Note: the PDK is modified. The flow below ran on IHP SG13G2 with a modified .lib file, in which the cells' delays, pin capacitances and power were randomly rescaled. The results are therefore not those of the original IHP SG13G2. The other PDK files (.lef, .gds, wire RC) are unchanged.

===== config.mk =====
export PLATFORM = ihp-sg13g2
export DESIGN_NAME = control_sequencer_flat
export DESIGN_NICKNAME = d
export VERILOG_FILES = /design/src/rtl/control_sequencer_if.sv /design/src/rtl/control_sequencer.sv /design/src/flat_wrapper.sv
export SDC_FILE = /design/constraint.sdc
export NUM_CORES = 1
export LEC_CHECK = 0
export BUFFER_PORTS_ARGS = -buffer_cell sg13g2_buf_2
export CORE_AREA = 18 18 81 84
export DETAILED_ROUTE_END_ITERATION = 7
export DIE_AREA = 0 0 99 102
export HOLD_SLACK_MARGIN = 0.03
export LIB_FILES = /design/modified/sg13g2_stdcell_typ_1p20V_25C.lib
export PLACE_DENSITY = 0.79
export SETUP_SLACK_MARGIN = 0.1
export SYNTH_ARGS = -nofsm -noshare
export SYNTH_HDL_FRONTEND = slang
export SYNTH_SLANG_ARGS = --single-unit

===== constraint.sdc =====
create_clock -name clk -period 0.9 [get_ports clk]
set_input_delay 0.18 -clock clk [delete_from_list [all_inputs] [get_ports clk]]
set_output_delay 0.18 -clock clk [all_outputs]
set_load 0.005 [all_outputs]

===== src/rtl/control_sequencer_if.sv =====
// rtl/control_sequencer_if.sv - control strobe bundle between sequencer and datapath
interface control_sequencer_if;
    logic [31:0] IR;
    logic        Branch;
    logic        stop;
    logic        PCout, PCin, IncPc;
    logic        MARin;
    logic        MDRin, MDRout;
    logic [1:0]  mdr_read;
    logic        read, write;
    logic        IRin;
    logic        Yin;
    logic        Zlowin, Zlowout;
    logic [3:0]  control;
    logic        Rin, Rout, BAout;
    logic        GRA, GRB, GRC;
    logic        Cout;
    logic        CONin;
    logic        InPortout, OutPortin;
    logic        run;
    logic        done;

    modport master (
        input  IR, Branch, stop,
        output PCout, PCin, IncPc, MARin, MDRin, MDRout, mdr_read, read, write,
               IRin, Yin, Zlowin, Zlowout, control, Rin, Rout, BAout,
               GRA, GRB, GRC, Cout, CONin, InPortout, OutPortin, run, done
    );

    modport slave (
        output IR, Branch, stop,
        input  PCout, PCin, IncPc, MARin, MDRin, MDRout, mdr_read, read, write,
               IRin, Yin, Zlowin, Zlowout, control, Rin, Rout, BAout,
               GRA, GRB, GRC, Cout, CONin, InPortout, OutPortin, run, done
    );
endinterface


===== src/rtl/control_sequencer.sv =====
// rtl/control_sequencer.sv - hardwired fetch/decode/execute step sequencer
module control_sequencer #(
    parameter logic [3:0] ALU_ADD = 4'd2,
    parameter logic [3:0] ALU_SUB = 4'd3,
    parameter logic [3:0] ALU_AND = 4'd4,
    parameter logic [3:0] ALU_OR  = 4'd5
) (
    input  logic                clk,
    input  logic                reset,
    control_sequencer_if.master bus
);
    localparam logic [4:0] OP_LD   = 5'b00000, OP_LDI  = 5'b00001, OP_ST   = 5'b00010;
    localparam logic [4:0] OP_ADD  = 5'b00011, OP_SUB  = 5'b00100, OP_AND  = 5'b00101;
    localparam logic [4:0] OP_OR   = 5'b00110, OP_ADDI = 5'b01100, OP_ANDI = 5'b01101;
    localparam logic [4:0] OP_ORI  = 5'b01110, OP_BR   = 5'b10010, OP_JR   = 5'b10100;
    localparam logic [4:0] OP_IN   = 5'b10110, OP_OUT  = 5'b10111, OP_HALT = 5'b11001;

    typedef enum logic [3:0] {
        S_RST = 4'd0, S_T0, S_T1, S_T2, S_T3, S_T4, S_T5, S_T6, S_T7, S_HALT
    } state_t;

    state_t      state, state_next;
    logic [4:0]  opcode;
    logic [3:0]  alu_op;
    logic        done_s;
    logic        unused_ir;

    assign opcode    = bus.IR[31:27];
    assign unused_ir = ^bus.IR[26:0];

    always_ff @(posedge clk) begin
        if (reset) state <= S_RST;
        else       state <= state_next;
    end

    always_comb begin
        alu_op = ALU_ADD;
        case (opcode)
            OP_SUB:          alu_op = ALU_SUB;
            OP_AND, OP_ANDI: alu_op = ALU_AND;
            OP_OR,  OP_ORI:  alu_op = ALU_OR;
            default:         alu_op = ALU_ADD;
        endcase
    end

    always_comb begin
        bus.PCout = 1'b0; bus.PCin = 1'b0; bus.IncPc = 1'b0; bus.MARin = 1'b0;
        bus.MDRin = 1'b0; bus.MDRout = 1'b0; bus.mdr_read = 2'b00;
        bus.read = 1'b0; bus.write = 1'b0; bus.IRin = 1'b0; bus.Yin = 1'b0;
        bus.Zlowin = 1'b0; bus.Zlowout = 1'b0; bus.control = 4'd0;
        bus.Rin = 1'b0; bus.Rout = 1'b0; bus.BAout = 1'b0;
        bus.GRA = 1'b0; bus.GRB = 1'b0; bus.GRC = 1'b0; bus.Cout = 1'b0;
        bus.CONin = 1'b0; bus.InPortout = 1'b0; bus.OutPortin = 1'b0;
        bus.run = (state != S_RST) && (state != S_HALT);
        done_s = 1'b0;
        state_next = state;

        case (state)
            S_RST:  state_next = S_T0;
            S_T0: begin
                bus.PCout = 1'b1; bus.MARin = 1'b1; bus.IncPc = 1'b1; bus.Zlowin = 1'b1;
                state_next = S_T1;
            end
            S_T1: begin
                bus.Zlowout = 1'b1; bus.PCin = 1'b1; bus.read = 1'b1;
                bus.MDRin = 1'b1; bus.mdr_read = 2'b01;
                state_next = S_T2;
            end
            S_T2: begin
                bus.MDRout = 1'b1; bus.IRin = 1'b1;
                state_next = S_T3;
            end
            S_T3: begin
                case (opcode)
                    OP_LD, OP_LDI, OP_ST: begin bus.GRB = 1'b1; bus.BAout = 1'b1; bus.Yin = 1'b1; end
                    OP_ADD, OP_SUB, OP_AND, OP_OR, OP_ADDI, OP_ANDI, OP_ORI: begin
                        bus.GRB = 1'b1; bus.Rout = 1'b1; bus.Yin = 1'b1;
                    end
                    OP_BR:  begin bus.GRA = 1'b1; bus.Rout = 1'b1; bus.CONin = 1'b1; end
                    OP_JR:  begin bus.GRA = 1'b1; bus.Rout = 1'b1; bus.PCin = 1'b1; done_s = 1'b1; end
                    OP_IN:  begin bus.InPortout = 1'b1; bus.GRA = 1'b1; bus.Rin = 1'b1; done_s = 1'b1; end
                    OP_OUT: begin bus.GRA = 1'b1; bus.Rout = 1'b1; bus.OutPortin = 1'b1; done_s = 1'b1; end
                    default: done_s = 1'b1;
                endcase
                state_next = S_T4;
            end
            // Unreachable (step, opcode) pairs finish the instruction so the FSM can never run past T7.
            S_T4: begin
                case (opcode)
                    OP_LD, OP_LDI, OP_ST: begin bus.Cout = 1'b1; bus.Zlowin = 1'b1; bus.control = ALU_ADD; end
                    OP_ADD, OP_SUB, OP_AND, OP_OR: begin
                        bus.GRC = 1'b1; bus.Rout = 1'b1; bus.Zlowin = 1'b1; bus.control = alu_op;
                    end
                    OP_ADDI, OP_ANDI, OP_ORI: begin bus.Cout = 1'b1; bus.Zlowin = 1'b1; bus.control = alu_op; end
                    OP_BR:   begin bus.PCout = 1'b1; bus.Yin = 1'b1; end
                    default: done_s = 1'b1;
                endcase
                state_next = S_T5;
            end
            S_T5: begin
                case (opcode)
                    OP_LD, OP_ST: begin bus.Zlowout = 1'b1; bus.MARin = 1'b1; end
                    OP_LDI, OP_ADD, OP_SUB, OP_AND, OP_OR, OP_ADDI, OP_ANDI, OP_ORI: begin
                        bus.Zlowout = 1'b1; bus.GRA = 1'b1; bus.Rin = 1'b1; done_s = 1'b1;
                    end
                    OP_BR:   begin bus.Cout = 1'b1; bus.Zlowin = 1'b1; bus.control = ALU_ADD; end
                    default: done_s = 1'b1;
                endcase
                state_next = S_T6;
            end
            S_T6: begin
                case (opcode)
                    OP_LD:   begin bus.read = 1'b1; bus.MDRin = 1'b1; bus.mdr_read = 2'b01; end
                    OP_ST:   begin bus.GRA = 1'b1; bus.Rout = 1'b1; bus.MDRin = 1'b1; end
                    OP_BR:   begin bus.Zlowout = 1'b1; bus.PCin = bus.Branch; done_s = 1'b1; end
                    default: done_s = 1'b1;
                endcase
                state_next = S_T7;
            end
            S_T7: begin
                case (opcode)
                    OP_LD:   begin bus.MDRout = 1'b1; bus.GRA = 1'b1; bus.Rin = 1'b1; done_s = 1'b1; end
                    OP_ST:   begin bus.write = 1'b1; done_s = 1'b1; end
                    default: done_s = 1'b1;
                endcase
            end
            default: state_next = S_HALT;
        endcase

        if (done_s)
            state_next = (bus.stop || (opcode == OP_HALT)) ? S_HALT : S_T0;
        bus.done = done_s;
    end
endmodule


===== src/flat_wrapper.sv =====
// flat-port wrapper written by rule: the top's interface ports become plain ports
module control_sequencer_flat 
#(
    parameter logic [3:0] ALU_ADD = 4'd2,
    parameter logic [3:0] ALU_SUB = 4'd3,
    parameter logic [3:0] ALU_AND = 4'd4,
    parameter logic [3:0] ALU_OR  = 4'd5
)
  (clk, reset, bus_IR, bus_Branch, bus_stop, bus_PCout, bus_PCin, bus_IncPc, bus_MARin, bus_MDRin, bus_MDRout, bus_mdr_read, bus_read, bus_write, bus_IRin, bus_Yin, bus_Zlowin, bus_Zlowout, bus_control, bus_Rin, bus_Rout, bus_BAout, bus_GRA, bus_GRB, bus_GRC, bus_Cout, bus_CONin, bus_InPortout, bus_OutPortin, bus_run, bus_done);
  control_sequencer_if bus_i ();
  input  logic clk;
  input  logic reset;
  input wire logic [$bits(bus_i.IR)-1:0] bus_IR;
  input wire logic [$bits(bus_i.Branch)-1:0] bus_Branch;
  input wire logic [$bits(bus_i.stop)-1:0] bus_stop;
  output wire logic [$bits(bus_i.PCout)-1:0] bus_PCout;
  output wire logic [$bits(bus_i.PCin)-1:0] bus_PCin;
  output wire logic [$bits(bus_i.IncPc)-1:0] bus_IncPc;
  output wire logic [$bits(bus_i.MARin)-1:0] bus_MARin;
  output wire logic [$bits(bus_i.MDRin)-1:0] bus_MDRin;
  output wire logic [$bits(bus_i.MDRout)-1:0] bus_MDRout;
  output wire logic [$bits(bus_i.mdr_read)-1:0] bus_mdr_read;
  output wire logic [$bits(bus_i.read)-1:0] bus_read;
  output wire logic [$bits(bus_i.write)-1:0] bus_write;
  output wire logic [$bits(bus_i.IRin)-1:0] bus_IRin;
  output wire logic [$bits(bus_i.Yin)-1:0] bus_Yin;
  output wire logic [$bits(bus_i.Zlowin)-1:0] bus_Zlowin;
  output wire logic [$bits(bus_i.Zlowout)-1:0] bus_Zlowout;
  output wire logic [$bits(bus_i.control)-1:0] bus_control;
  output wire logic [$bits(bus_i.Rin)-1:0] bus_Rin;
  output wire logic [$bits(bus_i.Rout)-1:0] bus_Rout;
  output wire logic [$bits(bus_i.BAout)-1:0] bus_BAout;
  output wire logic [$bits(bus_i.GRA)-1:0] bus_GRA;
  output wire logic [$bits(bus_i.GRB)-1:0] bus_GRB;
  output wire logic [$bits(bus_i.GRC)-1:0] bus_GRC;
  output wire logic [$bits(bus_i.Cout)-1:0] bus_Cout;
  output wire logic [$bits(bus_i.CONin)-1:0] bus_CONin;
  output wire logic [$bits(bus_i.InPortout)-1:0] bus_InPortout;
  output wire logic [$bits(bus_i.OutPortin)-1:0] bus_OutPortin;
  output wire logic [$bits(bus_i.run)-1:0] bus_run;
  output wire logic [$bits(bus_i.done)-1:0] bus_done;
  assign bus_i.IR = bus_IR;
  assign bus_i.Branch = bus_Branch;
  assign bus_i.stop = bus_stop;
  assign bus_PCout = bus_i.PCout;
  assign bus_PCin = bus_i.PCin;
  assign bus_IncPc = bus_i.IncPc;
  assign bus_MARin = bus_i.MARin;
  assign bus_MDRin = bus_i.MDRin;
  assign bus_MDRout = bus_i.MDRout;
  assign bus_mdr_read = bus_i.mdr_read;
  assign bus_read = bus_i.read;
  assign bus_write = bus_i.write;
  assign bus_IRin = bus_i.IRin;
  assign bus_Yin = bus_i.Yin;
  assign bus_Zlowin = bus_i.Zlowin;
  assign bus_Zlowout = bus_i.Zlowout;
  assign bus_control = bus_i.control;
  assign bus_Rin = bus_i.Rin;
  assign bus_Rout = bus_i.Rout;
  assign bus_BAout = bus_i.BAout;
  assign bus_GRA = bus_i.GRA;
  assign bus_GRB = bus_i.GRB;
  assign bus_GRC = bus_i.GRC;
  assign bus_Cout = bus_i.Cout;
  assign bus_CONin = bus_i.CONin;
  assign bus_InPortout = bus_i.InPortout;
  assign bus_OutPortin = bus_i.OutPortin;
  assign bus_run = bus_i.run;
  assign bus_done = bus_i.done;
  control_sequencer #(.ALU_ADD(ALU_ADD), .ALU_SUB(ALU_SUB), .ALU_AND(ALU_AND), .ALU_OR(ALU_OR)) u_core (.clk(clk), .reset(reset), .bus(bus_i));
endmodule

===== ihp-sg13g2_excerpts/config.mk =====
# From ihp-sg13g2/config.mk (excerpt)
# A value set with ?= is a default, which the design's own settings replace.
export DONT_USE_CELLS += \
sg13g2_lgcp_1 \
sg13g2_sighold \
sg13g2_slgcp_1 \
sg13g2_dfrbp_2
export MIN_ROUTING_LAYER    ?= Metal2
export MAX_ROUTING_LAYER    ?= Metal5

===== ihp-sg13g2_excerpts/tech.lef =====
# From ihp-sg13g2/lef/sg13g2_tech.lef (excerpt)
LAYER Metal1
  TYPE ROUTING ;
  DIRECTION HORIZONTAL ;
  PITCH 0.42 ;
  WIDTH 0.16 ;
END Metal1
LAYER Metal2
  TYPE ROUTING ;
  DIRECTION VERTICAL ;
  PITCH 0.48 ;
  WIDTH 0.20 ;
END Metal2
LAYER Metal3
  TYPE ROUTING ;
  DIRECTION HORIZONTAL ;
  PITCH 0.42 ;
  WIDTH 0.20 ;
END Metal3
LAYER Metal4
  TYPE ROUTING ;
  DIRECTION VERTICAL ;
  PITCH 0.48 ;
  WIDTH 0.20 ;
END Metal4
LAYER Metal5
  TYPE ROUTING ;
  DIRECTION HORIZONTAL ;
  PITCH 0.42 ;
  WIDTH 0.20 ;
END Metal5
# From ihp-sg13g2/lef/sg13g2_stdcell.lef (excerpt)
SITE CoreSite
  CLASS CORE ;
  SIZE 0.48 BY 3.78 ;
END CoreSite

===== ihp-sg13g2_excerpts/setRC.tcl =====
# From ihp-sg13g2/setRC.tcl (excerpt)
# Resistance in kohm and capacitance in pF, per um of wire. Final timing uses extracted values instead.
set_layer_rc -layer Metal2 -resistance 2.53519E-03 -capacitance 1.69121E-04
set_layer_rc -layer Metal3 -resistance 1.54329E-03 -capacitance 1.82832E-04
set_layer_rc -layer Metal4 -resistance 6.31424E-04 -capacitance 1.66454E-04
set_layer_rc -layer Metal5 -resistance 6.84051E-04 -capacitance 8.57431E-05
set_wire_rc -signal -resistance 2.07259E-03 -capacitance 1.73072E-04
set_wire_rc -clock -resistance 2.48603E-03 -capacitance 1.44812E-04

===== ihp-sg13g2_excerpts/modified/cells.lib =====
/* Modified .lib (not the original IHP SG13G2 values) */
/* Excerpt of the modified library that the flow read. It holds, for a selection of cell families,
   the type with the most instances after synthesis. It also covers part of the worst setup path
   after layout. Some of that path's arcs have their delay table, with only the index points near
   the path's slews and loads. Further tables are examples, with their first few index points only.
   Other cells, attributes and tables are omitted. */
/* /design/modified/sg13g2_stdcell_typ_1p20V_25C.lib (modified) */
library (sg13g2_stdcell_typ_1p20V_25C) {
  delay_model : table_lookup;
  capacitive_load_unit (1,pf);
  leakage_power_unit : "1pW";
  time_unit : "1ns";
  voltage_unit : "1V";
  nom_voltage : 1.2;
  power_lut_template (POWER_7x7ds1) {
    variable_1 : input_transition_time;
    variable_2 : total_output_net_capacitance;
  }
  lu_table_template (TIMING_DELAY_7x7ds1) {
    variable_1 : input_net_transition;
    variable_2 : total_output_net_capacitance;
  }
  power_lut_template (passive_POWER_7x1ds1) {
    variable_1 : input_transition_time;
  }
  cell (sg13g2_a21oi_1) {
    area : 9.072;
    cell_leakage_power : 209.493;
    pin (Y) {
      direction : "output";
      function : "!((A1*A2)+B1)";
      timing () {
        related_pin : "A1";
        timing_sense : negative_unate;
        timing_type : combinational;
        cell_rise (TIMING_DELAY_7x7ds1) {
          index_1 ("0.0186, 0.0966, 0.174");
          index_2 ("0.001, 0.0234");
          values ( \
            "0.0375282, 0.142962", \
            "0.0581182, 0.16893", \
            "0.0693893, 0.190762" \
          );
        }
      }
    }
    pin (A1) {
      direction : "input";
      capacitance : 0.00286322;
    }
    pin (A2) {
      direction : "input";
      capacitance : 0.00289702;
    }
    pin (B1) {
      direction : "input";
      capacitance : 0.00273438;
    }
  }
  cell (sg13g2_and2_1) {
    area : 9.072;
    cell_leakage_power : 221.552;
    pin (X) {
      direction : "output";
      function : "(A*B)";
      timing () {
        related_pin : "A";
        timing_sense : positive_unate;
        timing_type : combinational;
        cell_rise (TIMING_DELAY_7x7ds1) {
          index_1 ("0.0186, 0.0966, 0.174");
          index_2 ("0.001, 0.0234, 0.039");
          values ( \
            "0.0643086, 0.13103, 0.173421", \
            "0.0955326, 0.163198, 0.205516", \
            "0.116023, 0.184489, 0.227027" \
          );
        }
      }
    }
    pin (A) {
      direction : "input";
      capacitance : 0.00241543;
    }
    pin (B) {
      direction : "input";
      capacitance : 0.00240931;
    }
  }
  cell (sg13g2_buf_1) {
    area : 7.2576;
    cell_leakage_power : 159.96;
    pin (X) {
      direction : "output";
      function : "A";
      timing () {
        related_pin : "A";
        timing_sense : positive_unate;
        timing_type : combinational;
        cell_rise (TIMING_DELAY_7x7ds1) {
          index_1 ("0.0186, 0.0966, 0.174");
          index_2 ("0.001, 0.0234, 0.039");
          values ( \
            "0.0427428, 0.0991709, 0.136646", \
            "0.0713579, 0.128336, 0.165872", \
            "0.0892577, 0.14687, 0.184335" \
          );
        }
      }
    }
    pin (A) {
      direction : "input";
      capacitance : 0.00160701;
    }
  }
  cell (sg13g2_dfrbpq_1) {
    area : 48.9888;
    cell_leakage_power : 806.615;
    pin (Q) {
      direction : "output";
      function : "IQ";
    }
    pin (CLK) {
      direction : "input";
      capacitance : 0.00207726;
      internal_power () {
        rise_power (passive_POWER_7x1ds1) {
          index_1 ("0.0186, 0.0966, 0.174");
          values ( \
            "0.0153551, 0.0148181, 0.0148548" \
          );
        }
      }
    }
    pin (D) {
      direction : "input";
      capacitance : 0.00106471;
    }
    pin (RESET_B) {
      direction : "input";
      capacitance : 0.00381499;
    }
    ff (IQ,IQN) {
      clear : "RESET_B'";
      clocked_on : "CLK";
      next_state : "D";
    }
  }
  cell (sg13g2_dfrbpq_2) {
    area : 50.8032;
    pin (Q) {
      direction : "output";
      function : "IQ";
      timing () {
        related_pin : "CLK";
        timing_sense : non_unate;
        timing_type : rising_edge;
        cell_rise (TIMING_DELAY_7x7ds1) {
          index_1 ("0.0186, 0.0966");
          index_2 ("0.001, 0.0468");
          values ( \
            "0.139008, 0.198573", \
            "0.170173, 0.229732" \
          );
        }
      }
    }
    pin (CLK) {
      direction : "input";
      capacitance : 0.00208429;
    }
    pin (D) {
      direction : "input";
      capacitance : 0.00106746;
    }
    pin (RESET_B) {
      direction : "input";
      capacitance : 0.00384804;
    }
    ff (IQ,IQN) {
      clear : "RESET_B'";
      clocked_on : "CLK";
      next_state : "D";
    }
  }
  cell (sg13g2_inv_1) {
    area : 5.4432;
    cell_leakage_power : 91.3546;
    pin (Y) {
      direction : "output";
      function : "!(A)";
      timing () {
        related_pin : "A";
        timing_sense : negative_unate;
        timing_type : combinational;
        cell_rise (TIMING_DELAY_7x7ds1) {
          index_1 ("0.0186, 0.0966, 0.174");
          index_2 ("0.001, 0.0234, 0.039");
          values ( \
            "0.0257059, 0.106121, 0.160171", \
            "0.0497917, 0.159224, 0.215427", \
            "0.0618241, 0.201288, 0.264046" \
          );
        }
      }
    }
    pin (A) {
      direction : "input";
      capacitance : 0.00235131;
    }
  }
  cell (sg13g2_mux2_1) {
    area : 18.144;
    cell_leakage_power : 307.924;
    pin (X) {
      direction : "output";
      function : "(!S*A0)+(S*A1)";
      timing () {
        related_pin : "A0";
        timing_sense : positive_unate;
        timing_type : combinational;
        cell_rise (TIMING_DELAY_7x7ds1) {
          index_1 ("0.0186, 0.0966");
          index_2 ("0.001, 0.0234, 0.039");
          values ( \
            "0.0909821, 0.172309, 0.223429", \
            "0.13188, 0.213591, 0.264821" \
          );
        }
      }
    }
    pin (A0) {
      direction : "input";
      capacitance : 0.00294738;
    }
    pin (A1) {
      direction : "input";
      capacitance : 0.00305769;
    }
    pin (S) {
      direction : "input";
      capacitance : 0.00535333;
    }
  }
  cell (sg13g2_nand2_1) {
    area : 7.2576;
    cell_leakage_power : 141.367;
    pin (Y) {
      direction : "output";
      function : "!(A*B)";
    }
    pin (A) {
      direction : "input";
      capacitance : 0.00251076;
    }
    pin (B) {
      direction : "input";
      capacitance : 0.00259096;
    }
  }
  cell (sg13g2_nand4_1) {
    area : 10.8864;
    pin (Y) {
      direction : "output";
      function : "!(A*B*C*D)";
      timing () {
        related_pin : "A";
        timing_sense : negative_unate;
        timing_type : combinational;
        cell_fall (TIMING_DELAY_7x7ds1) {
          index_1 ("0.0186, 0.0966");
          index_2 ("0.001, 0.0234, 0.039");
          values ( \
            "0.0674278, 0.278728, 0.423284", \
            "0.0982749, 0.318011, 0.463109" \
          );
        }
      }
    }
    pin (A) {
      direction : "input";
      capacitance : 0.0024978;
    }
    pin (B) {
      direction : "input";
      capacitance : 0.002619;
    }
    pin (C) {
      direction : "input";
      capacitance : 0.00263529;
    }
    pin (D) {
      direction : "input";
      capacitance : 0.00260943;
    }
  }
  cell (sg13g2_nor2_1) {
    area : 7.2576;
    cell_leakage_power : 165.847;
    pin (Y) {
      direction : "output";
      function : "!(A+B)";
    }
    pin (A) {
      direction : "input";
      capacitance : 0.00297987;
    }
    pin (B) {
      direction : "input";
      capacitance : 0.00286068;
    }
  }
  cell (sg13g2_nor2b_2) {
    area : 12.7008;
    pin (Y) {
      direction : "output";
      function : "!(A+!B_N)";
      timing () {
        related_pin : "A";
        timing_sense : negative_unate;
        timing_type : combinational;
        cell_fall (TIMING_DELAY_7x7ds1) {
          index_1 ("0.0186, 0.0966, 0.174");
          index_2 ("0.001, 0.0468, 0.078");
          values ( \
            "0.0188491, 0.0716392, 0.105554", \
            "0.0369378, 0.115067, 0.15174", \
            "0.046456, 0.147726, 0.190583" \
          );
        }
      }
    }
    pin (A) {
      direction : "input";
      capacitance : 0.00555822;
    }
    pin (B_N) {
      direction : "input";
      capacitance : 0.00262686;
    }
  }
  cell (sg13g2_o21ai_1) {
    area : 9.072;
    cell_leakage_power : 215.288;
    pin (Y) {
      direction : "output";
      function : "!((A1+A2)*B1)";
      timing () {
        related_pin : "A2";
        timing_sense : negative_unate;
        timing_type : combinational;
        cell_rise (TIMING_DELAY_7x7ds1) {
          index_1 ("0.0186, 0.0966, 0.174");
          index_2 ("0.001, 0.0234");
          values ( \
            "0.0526354, 0.194728", \
            "0.0791077, 0.226793", \
            "0.0976878, 0.258116" \
          );
        }
      }
      internal_power () {
        related_pin : "B1";
        rise_power (POWER_7x7ds1) {
          index_1 ("0.0186, 0.0966");
          index_2 ("0.001, 0.0234");
          values ( \
            "0.00336597, 0.0043867", \
            "0.00306115, 0.00391759" \
          );
        }
      }
    }
    pin (A1) {
      direction : "input";
      capacitance : 0.00262981;
    }
    pin (A2) {
      direction : "input";
      capacitance : 0.00260567;
    }
    pin (B1) {
      direction : "input";
      capacitance : 0.00250351;
    }
  }
  cell (sg13g2_or2_1) {
    area : 9.072;
    cell_leakage_power : 141.321;
    pin (X) {
      direction : "output";
      function : "(A+B)";
      timing () {
        related_pin : "A";
        timing_sense : positive_unate;
        timing_type : combinational;
        cell_rise (TIMING_DELAY_7x7ds1) {
          index_1 ("0.0186, 0.0966, 0.174");
          index_2 ("0.001, 0.0234");
          values ( \
            "0.076095, 0.16516", \
            "0.126266, 0.216038", \
            "0.158621, 0.249566" \
          );
        }
      }
      internal_power () {
        related_pin : "B";
        rise_power (POWER_7x7ds1) {
          index_1 ("0.0186, 0.0966");
          index_2 ("0.001, 0.0234");
          values ( \
            "0.0098765, 0.0106462", \
            "0.00937678, 0.00997688" \
          );
        }
      }
    }
    pin (A) {
      direction : "input";
      capacitance : 0.00261688;
    }
    pin (B) {
      direction : "input";
      capacitance : 0.00243495;
    }
  }
  cell (sg13g2_tiehi) {
    area : 7.2576;
    cell_leakage_power : 111.487;
    pin (L_HI) {
      direction : "output";
      function : "1";
    }
  }
  cell (sg13g2_xnor2_1) {
    area : 14.5152;
    cell_leakage_power : 229.825;
    pin (Y) {
      direction : "output";
      function : "!(A^B)";
      timing () {
        related_pin : "A";
        timing_sense : non_unate;
        timing_type : combinational;
        cell_rise (TIMING_DELAY_7x7ds1) {
          index_1 ("0.0186, 0.0966");
          index_2 ("0.001, 0.0234, 0.039");
          values ( \
            "0.041885, 0.14354, 0.212787", \
            "0.0630921, 0.168309, 0.237837" \
          );
        }
      }
    }
    pin (A) {
      direction : "input";
      capacitance : 0.00399147;
    }
    pin (B) {
      direction : "input";
      capacitance : 0.0036127;
    }
  }
}

(results with the modified .lib)
# Word-level counts from Yosys, hierarchy flattened
# Cells that the tools add are included.
[classes] eq_ne=24 reduce_logical=19 mux=50
[ops] operator="$pmux 4 s9" n=1
[ops] operator="$mux 1" n=28
[ops] operator="$eq 5x5->1 const B" n=5
[ops] operator="$reduce_or 10->1" n=2
[ops] operator="$eq 4x3->1 const B" n=4
[ops] operator="$eq 5x3->1 const B" n=3
[ops] operator="$eq 5x4->1 const B" n=3
[ops] operator="$pmux 1 s3" n=5
[ops] operator="$pmux 1 s2" n=7
[ops] operator="$reduce_or 11->1" n=1
[ops] operator="$eq 5x2->1 const B" n=2
[ops] operator="$pmux 3 s3" n=1
[ops] operator="$eq 4x2->1 const B" n=2
[ops] operator="$mux 4" n=2
[ops] operator="$pmux 1 s4" n=2
[ops] operator="$pmux 4 s2" n=1
[ops] operator="$reduce_or 2->1" n=4
[ops] operator="$reduce_or 4->1" n=2
[ops] operator="$reduce_or 8->1" n=1
[ops] operator="$reduce_or 7->1" n=1
[ops] operator="$pmux 3 s2" n=1
[ops] operator="$reduce_or 3->1" n=2
[ops] operator="$reduce_or 6->1" n=1
[ops] operator="$eq 5x1->1 const B" n=1
[ops] operator="11 further kinds" n=11
[totals] register_bits=4 out_inout_bits=30 wordCells=94 inputBits=36

# Longest topological paths before layout
[logic_depth] ltp_word=5 depth_mapped=7 depth_no_buf=5

# Least setup slack after synthesis
# No wires, ideal clock.
[synth_path] kind="reg-to-output" startpoint="register u_core.state[3]" endpoint="output bus_Rin" t_required_ns=0.720 n_path_buf=0 t_arrival_ns=0.867 slack_ns=-0.147 stages_incl_launch_ff=6 path_cell_list="dfrbpq_1 -> nand2b_2 -> or2_2 -> nor2_2 -> and4_1 -> nand2b_1"
[synth_via] elab_chain_len=2 elab_cells_between_ends=4 cone_classes="eq/ne: 3; mux: 1"
[synth_rtl] item="from (decl)" line_no="control_sequencer.sv:22" text="state_t state, state_next;"
[synth_rtl] item="from (signal assigned)" line_no="control_sequencer.sv:33" text="else state <= state_next;"
[synth_rtl] item="$eq 4x4->1 or $eq 4x3->1 (tied branches)" line_no="control_sequencer.sv:58" text="case (state)"
[synth_rtl] item="$pmux 1 s3 *" line_no="control_sequencer.sv:58"
[synth_rtl] item="to (decl)" line_no="flat_wrapper.sv:30" text="output wire logic [$bits(bus_i.Rin)-1:0] bus_Rin;"
# Mark *: on every way between the ends. The rest lies on a longest branch, timed or not.

# Worst setup path after layout
[layout_path] startpoint="register u_core.state[1]" endpoint="output bus_done"
[layout_via] elab_chain_len=3 elab_cells_between_ends=7 cone_classes="eq/ne: 5; mux: 1; reduce/logical: 1"
[layout_rtl] item="$eq 4x3->1" line_no="control_sequencer.sv:58"
[layout_rtl] item="$reduce_or 2->1 (no source line)"
[layout_rtl] item="$pmux 1 s4 *" line_no="control_sequencer.sv:58"
[layout_rtl] item="to (decl)" line_no="flat_wrapper.sv:41" text="output wire logic [$bits(bus_i.done)-1:0] bus_done;"
# Marked as above.

# Use of the excerpt's cells after synthesis
[synth_cell_usage] cell="o21ai_1" n=12 total_area_um2=108.9
[synth_cell_usage] cell="nor2_1" n=12 total_area_um2=87.1
[synth_cell_usage] cell="or2_1" n=10 total_area_um2=90.7
[synth_cell_usage] cell="nand2_1" n=10 total_area_um2=72.6
[synth_cell_usage] cell="a21oi_1" n=9 total_area_um2=81.6
[synth_cell_usage] cell="buf_1" n=6 total_area_um2=43.5
[synth_cell_usage] cell="inv_1" n=6 total_area_um2=32.7
[synth_cell_usage] cell="dfrbpq_1" n=4 total_area_um2=196.0
[synth_cell_usage] cell="nand4_1" n=4 total_area_um2=43.5
[synth_cell_usage] cell="and2_1" n=3 total_area_um2=27.2
[synth_cell_usage] cell="xnor2_1" n=2 total_area_um2=29.0
[synth_cell_usage] cell="mux2_1" n=1 total_area_um2=18.1
[synth_cell_usage] cell="nor2b_2" n=1 total_area_um2=12.7
[synth_cell_usage] cell="tiehi" n=1 total_area_um2=7.3
[synth_cell_usage] cell="types not in the excerpt (18)" n=61 total_area_um2=656.7
[synth_cell_usage] cell="all cells" n=142 total_area_um2=1507.7

# Cell delays on the worst setup path of the routed design
# Extracted parasitics: loads include the wires, and delays are computed at the effective capacitance, not at the whole load.
[layout_path_start] kind="reg-to-output" launch_clk_at_ns=0.1078
[layout_arcs] cell="dfrbpq_2" pins="CLK->Q" edge_in_out="rise->rise" wire_delay_in_ns=0.0000 input_transition_ns=0.0218 fanout=3 load_pF=0.0108 cell_delay_ns=0.1531
[layout_arcs] cell="buf_2" pins="A->X" edge_in_out="rise->rise" wire_delay_in_ns=0.0001 input_transition_ns=0.0300 fanout=1 load_pF=0.0098 cell_delay_ns=0.0645
[layout_arcs] cell="buf_8" pins="A->X" edge_in_out="rise->rise" wire_delay_in_ns=0.0001 input_transition_ns=0.0270 fanout=4 load_pF=0.0136 cell_delay_ns=0.0558
[layout_arcs] cell="buf_1" pins="A->X" edge_in_out="rise->rise" wire_delay_in_ns=0.0002 input_transition_ns=0.0177 fanout=1 load_pF=0.0106 cell_delay_ns=0.0664
[layout_arcs] cell="buf_8" pins="A->X" edge_in_out="rise->rise" wire_delay_in_ns=0.0002 input_transition_ns=0.0440 fanout=3 load_pF=0.0191 cell_delay_ns=0.0647
[layout_arcs] cell="nor2b_2" pins="A->Y" edge_in_out="rise->fall" wire_delay_in_ns=0.0001 input_transition_ns=0.0205 fanout=1 load_pF=0.0063 cell_delay_ns=0.0254
[layout_arcs] cell="o21ai_1" pins="A2->Y" edge_in_out="fall->rise" wire_delay_in_ns=0.0001 input_transition_ns=0.0257 fanout=2 load_pF=0.0101 cell_delay_ns=0.1128
[layout_arcs] cell="buf_1" pins="A->X" edge_in_out="rise->rise" wire_delay_in_ns=0.0000 input_transition_ns=0.1174 fanout=2 load_pF=0.0114 cell_delay_ns=0.1027
[layout_arcs] cell="nand4_1" pins="A->Y" edge_in_out="rise->fall" wire_delay_in_ns=0.0002 input_transition_ns=0.0490 fanout=1 load_pF=0.0037 cell_delay_ns=0.1054
[layout_arcs] cell="nand3_1" pins="B->Y" edge_in_out="fall->rise" wire_delay_in_ns=0.0000 input_transition_ns=0.1074 fanout=2 load_pF=0.0081 cell_delay_ns=0.1006
[layout_arcs] cell="buf_2" pins="A->X" edge_in_out="rise->rise" wire_delay_in_ns=0.0001 input_transition_ns=0.0807 fanout=1 load_pF=0.0081 cell_delay_ns=0.0833
[layout_path_end] t_arrival_ns=1.0436 t_required_ns=0.7200 slack_ns=-0.3236

(results with the modified .lib)
==> flow_summary.json <==
{
  "die-area_um2": 10100,
  "path_class": "register to primary output",
  "rsz0062_at_grt": "true",
  "via_per_inst": 5.66,
  "vias": 1663,
  "reg_top3": "u_core.state: 4 flops",
  "crit_family": "buffers and inverters",
  "instances_no_fill": 294,
  "cts_buffers": 3,
  "place_inst": 239,
  "portBuffers": 36,
  "nets": 332,
  "fin_skew_ns": 0.000825,
  "timing.final.ws_setup_ns": -0.324,
  "cp_max_fo": 4,
  "dpl.hpwl_mm": 3.91,
  "vdd_ir_drop_max_v": 0.0144,
  "grt_pass1_wl_mm": 9.50,
  "setup_viol": 32,
  "cp_cell_sequence": "buf_2 -> buf_8 -> buf_1 -> buf_8 -> nor2b_2 -> o21ai_1 -> buf_1 -> nand4_1 -> nand3_1 -> buf_2",
  "clkTransAtPathRegs_ns": 0.02,
  "tap_cells": 0,
  "num-fill-cells": 166,
  "drt_first_iter_violations": 264,
  "finalInstanceArea_um2": 3220,
  "top_register": "u_core.state",
  "pwr-share-clk_pct": 10.0,
  "overflow": 0,
  "core-area_um2": 4010,
  "violations": "negative setup slack",
  "root_buffer": "buf_2",
  "internal-power_uw": 829,
  "grt_use_total_pct": 8.39,
  "cp_num_buf_inv": 6,
  "timing.slew.headroom_pct": 94.0,
  "yosys_warnings": 1,
  "routedWlPerCell_um": 23.1,
  "ys_types": 32,
  "cp.required_ns": 0.72,
  "max_stage_delay_ns": 0.15,
  "syn_to_final_growth_pct": 114,
  "finalCritPeriodShare_pct": 136,
  "avgSynthCellArea_um2": 10.6,
  "clockBufferDepth": 2,
  "placed_cell_area_um2": 2290,
  "clock_latency_ns": 0.11,
  "cp-start-kind": "register",
  "routabilityCongestion": 0.488,
  "die_w_um": 99,
  "synth-seq-cells": 4,
  "fp.dieH_um": 102,
  "htree_levels": 1,
  "largest_reg_flops": 4,
  "fmax_ghz": 0.817,
  "drcViolationCount": 0,
  "ant_nets": 0,
  "arrival_ns": 1.04,
  "max_cap_viol_count": 0,
  "cp_slowest_cell": "dfrbpq_2",
  "cts_tree": "done",
  "rows": 17,
  "p_leak_uw": 0.143,
  "hp-class": "input port to register",
  "power_density_nw_per_um2": 337,
  "worstMarginPinSlew_ns": 0.150,
  "antennaDiodeCount": 0,
  "power.share.combinational_pct": 56.8,
  "syn_inst": 142,
  "switching_share_pct": 23.7,
  "pre_cts_ws_ns": -0.171,
  "ctsHoldBuffers": 0,
  "antenna_found_initial": 0,
  "dr.pass1.iters": 4,
  "layout-drive-gt1-share_pct": 42.5,
  "total_power_uw": 1090,
  "seqPwrFrac_pct": 33.2,
  "cts_sinks": 4,
  "status": "complete, but fails checks",
  "setup_tns_ns": -7.74,
  "pin_count": 66,
  "hold_viol": 0,
  "grt_pass1_vias": 1439,
  "switching_power_uw": 257,
  "cp-end-kind": "primary output",
  "routed_wl_mm": 6.80,
  "seq_area_frac_synth_pct": 13.0,
  "start_util_pct": 37.6,
  "drv_fanout": 0,
  "finalCriticalPeriod_ns": 1.22,
  "slew_violations": 0,
  "grt_max_degree": 9,
  "syn_area_um2": 1510
}
==> logic make-up after synthesis <==
kind of cell / synth area share [%]
XOR/XNOR: 2.89
flip-flops: 13.0
multiplexers: 1.20
other: 0.963
AO/OA/AOI/OAI: 19.5
buffers and inverters: 10.7
AND/OR/NAND/NOR: 51.7
==> power groups by stage <==
stage	sequential (uW)	clock, uW	combinational [uW]
3_3_place_gp	360	0	342
3_5_place_dp	361	0	351
4_1_cts	360	110	501
6_report	361	108	617
2_1_floorplan	362	0	231
5_1_grt	361	124	658
==> cell usage after synthesis (all sizes together) <==
| library cell | number | share of area, % |
|---|---|---|
| dfrbpq | 4 | 13 |
| nand4 | 4 | 2.9 |
| inv | 6 | 2.2 |
| a22oi | 2 | 1.4 |
| and3 | 2 | 1.7 |
| nor2 | 14 | 7.2 |
| nand3 | 9 | 5.4 |
| nand2 | 10 | 4.8 |
| nor4 | 4 | 2.9 |
| a221oi | 3 | 2.9 |
| tielo | 1 | 0.48 |
| nand2b | 10 | 6.4 |
| nand3b | 3 | 2.5 |
| mux2 | 1 | 1.2 |
| and4 | 2 | 1.9 |
| tiehi | 1 | 0.48 |
| nor2b | 9 | 5.7 |
| buf | 13 | 8.5 |
| nor3 | 3 | 1.8 |
| xor2 | 1 | 0.96 |
| xnor2 | 2 | 1.9 |
| a21o | 3 | 2.5 |
| or2 | 11 | 6.7 |
| o21ai | 12 | 7.2 |
| a21oi | 9 | 5.4 |
| and2 | 3 | 1.8 |
==> routing by layer <==
metal	wire, um	vias to the layer above	GRT usage (%)
Metal4	754	0	0.705
Metal3	2530	118	10.6
Metal2	3510	756	23.7
Metal5	0	-	0
Metal1	-	789	-
==> path summary, 6_finish.rpt <==
| check | from | endpoint | slack [ns] | cells past startpoint |
|---|---|---|---|---|
| worst max register to register | u_core.state[1]$_SDFF_PP0_ | u_core.state[1]$_SDFF_PP0_ | -0.32 | 15 |
| worst min-delay path | reset | u_core.state[3]$_SDFF_PP0_ | 0.20 | 2 |
| worst min register to register | u_core.state[0]$_SDFF_PP0_ | u_core.state[1]$_SDFF_PP0_ | 0.47 | 5 |
| worst max-delay path | u_core.state[1]$_SDFF_PP0_ | bus_done | -0.32 | 10 |
==> per-stage QoR <==
step	hold slack [ns]	util (%)
floorplan	0.224	-
global placement	0.295	57.1
detailed placement	0.310	57.1
CTS	0.197	71.7
global route	0.194	80.4
finish	0.197	80.4
==> worst register-to-register path, stage by stage (launching register included) <==
cell	delay, ns
dfrbpq_2	0.15
buf_2	0.06
buf_8	0.06
nand2b_1	0.08
buf_1	0.08
buf_1	0.06
buf_1	0.05
buf_1	0.05
buf_1	0.05
buf_2	0.06
buf_2	0.06
buf_1	0.06
buf_1	0.06
buf_1	0.06
buf_2	0.06
a221oi_1	0.10
==> layout make-up <==
class / count / area (um^2) / share of cell area (%)
Clock buffer: 3 / 27.2 / 0.845
Inverter: 6 / 49.0 / 1.52
Multi-Input combinational cell: 117 / 1290 / 40.0
Sequential cell: 4 / 198 / 6.14
Tie cell: 6 / 43.5 / 1.35
Timing Repair Buffer: 158 / 1610 / 50.1
==> placed cells by master, fill, tap and decap left out, types with 3 or more instances in the layout <==
cell,n
a221oi_1,3
nor2_2,11
nor3_2,3
nand3_1,9
nand4_1,4
a21oi_2,5
buf_2,68
nor4_2,4
or2_1,9
dfrbpq_1,3
o21ai_1,12
nand2b_1,9
nor2b_2,5
inv_1,3
buf_16,3
nand2_2,3
nor2b_1,4
and2_1,3
nand2_1,7
a21o_1,3
nor2_1,3
nand3b_1,3
a21oi_1,4
buf_1,75
tiehi,4
buf_8,14
==> repair_timing <==
item,CTS,global route
endpoints found under the setup margin,32,32
pin swaps,33,32
setup buffers,33,19
resized for setup,51,37
Power figures use the tool's default switching activity.
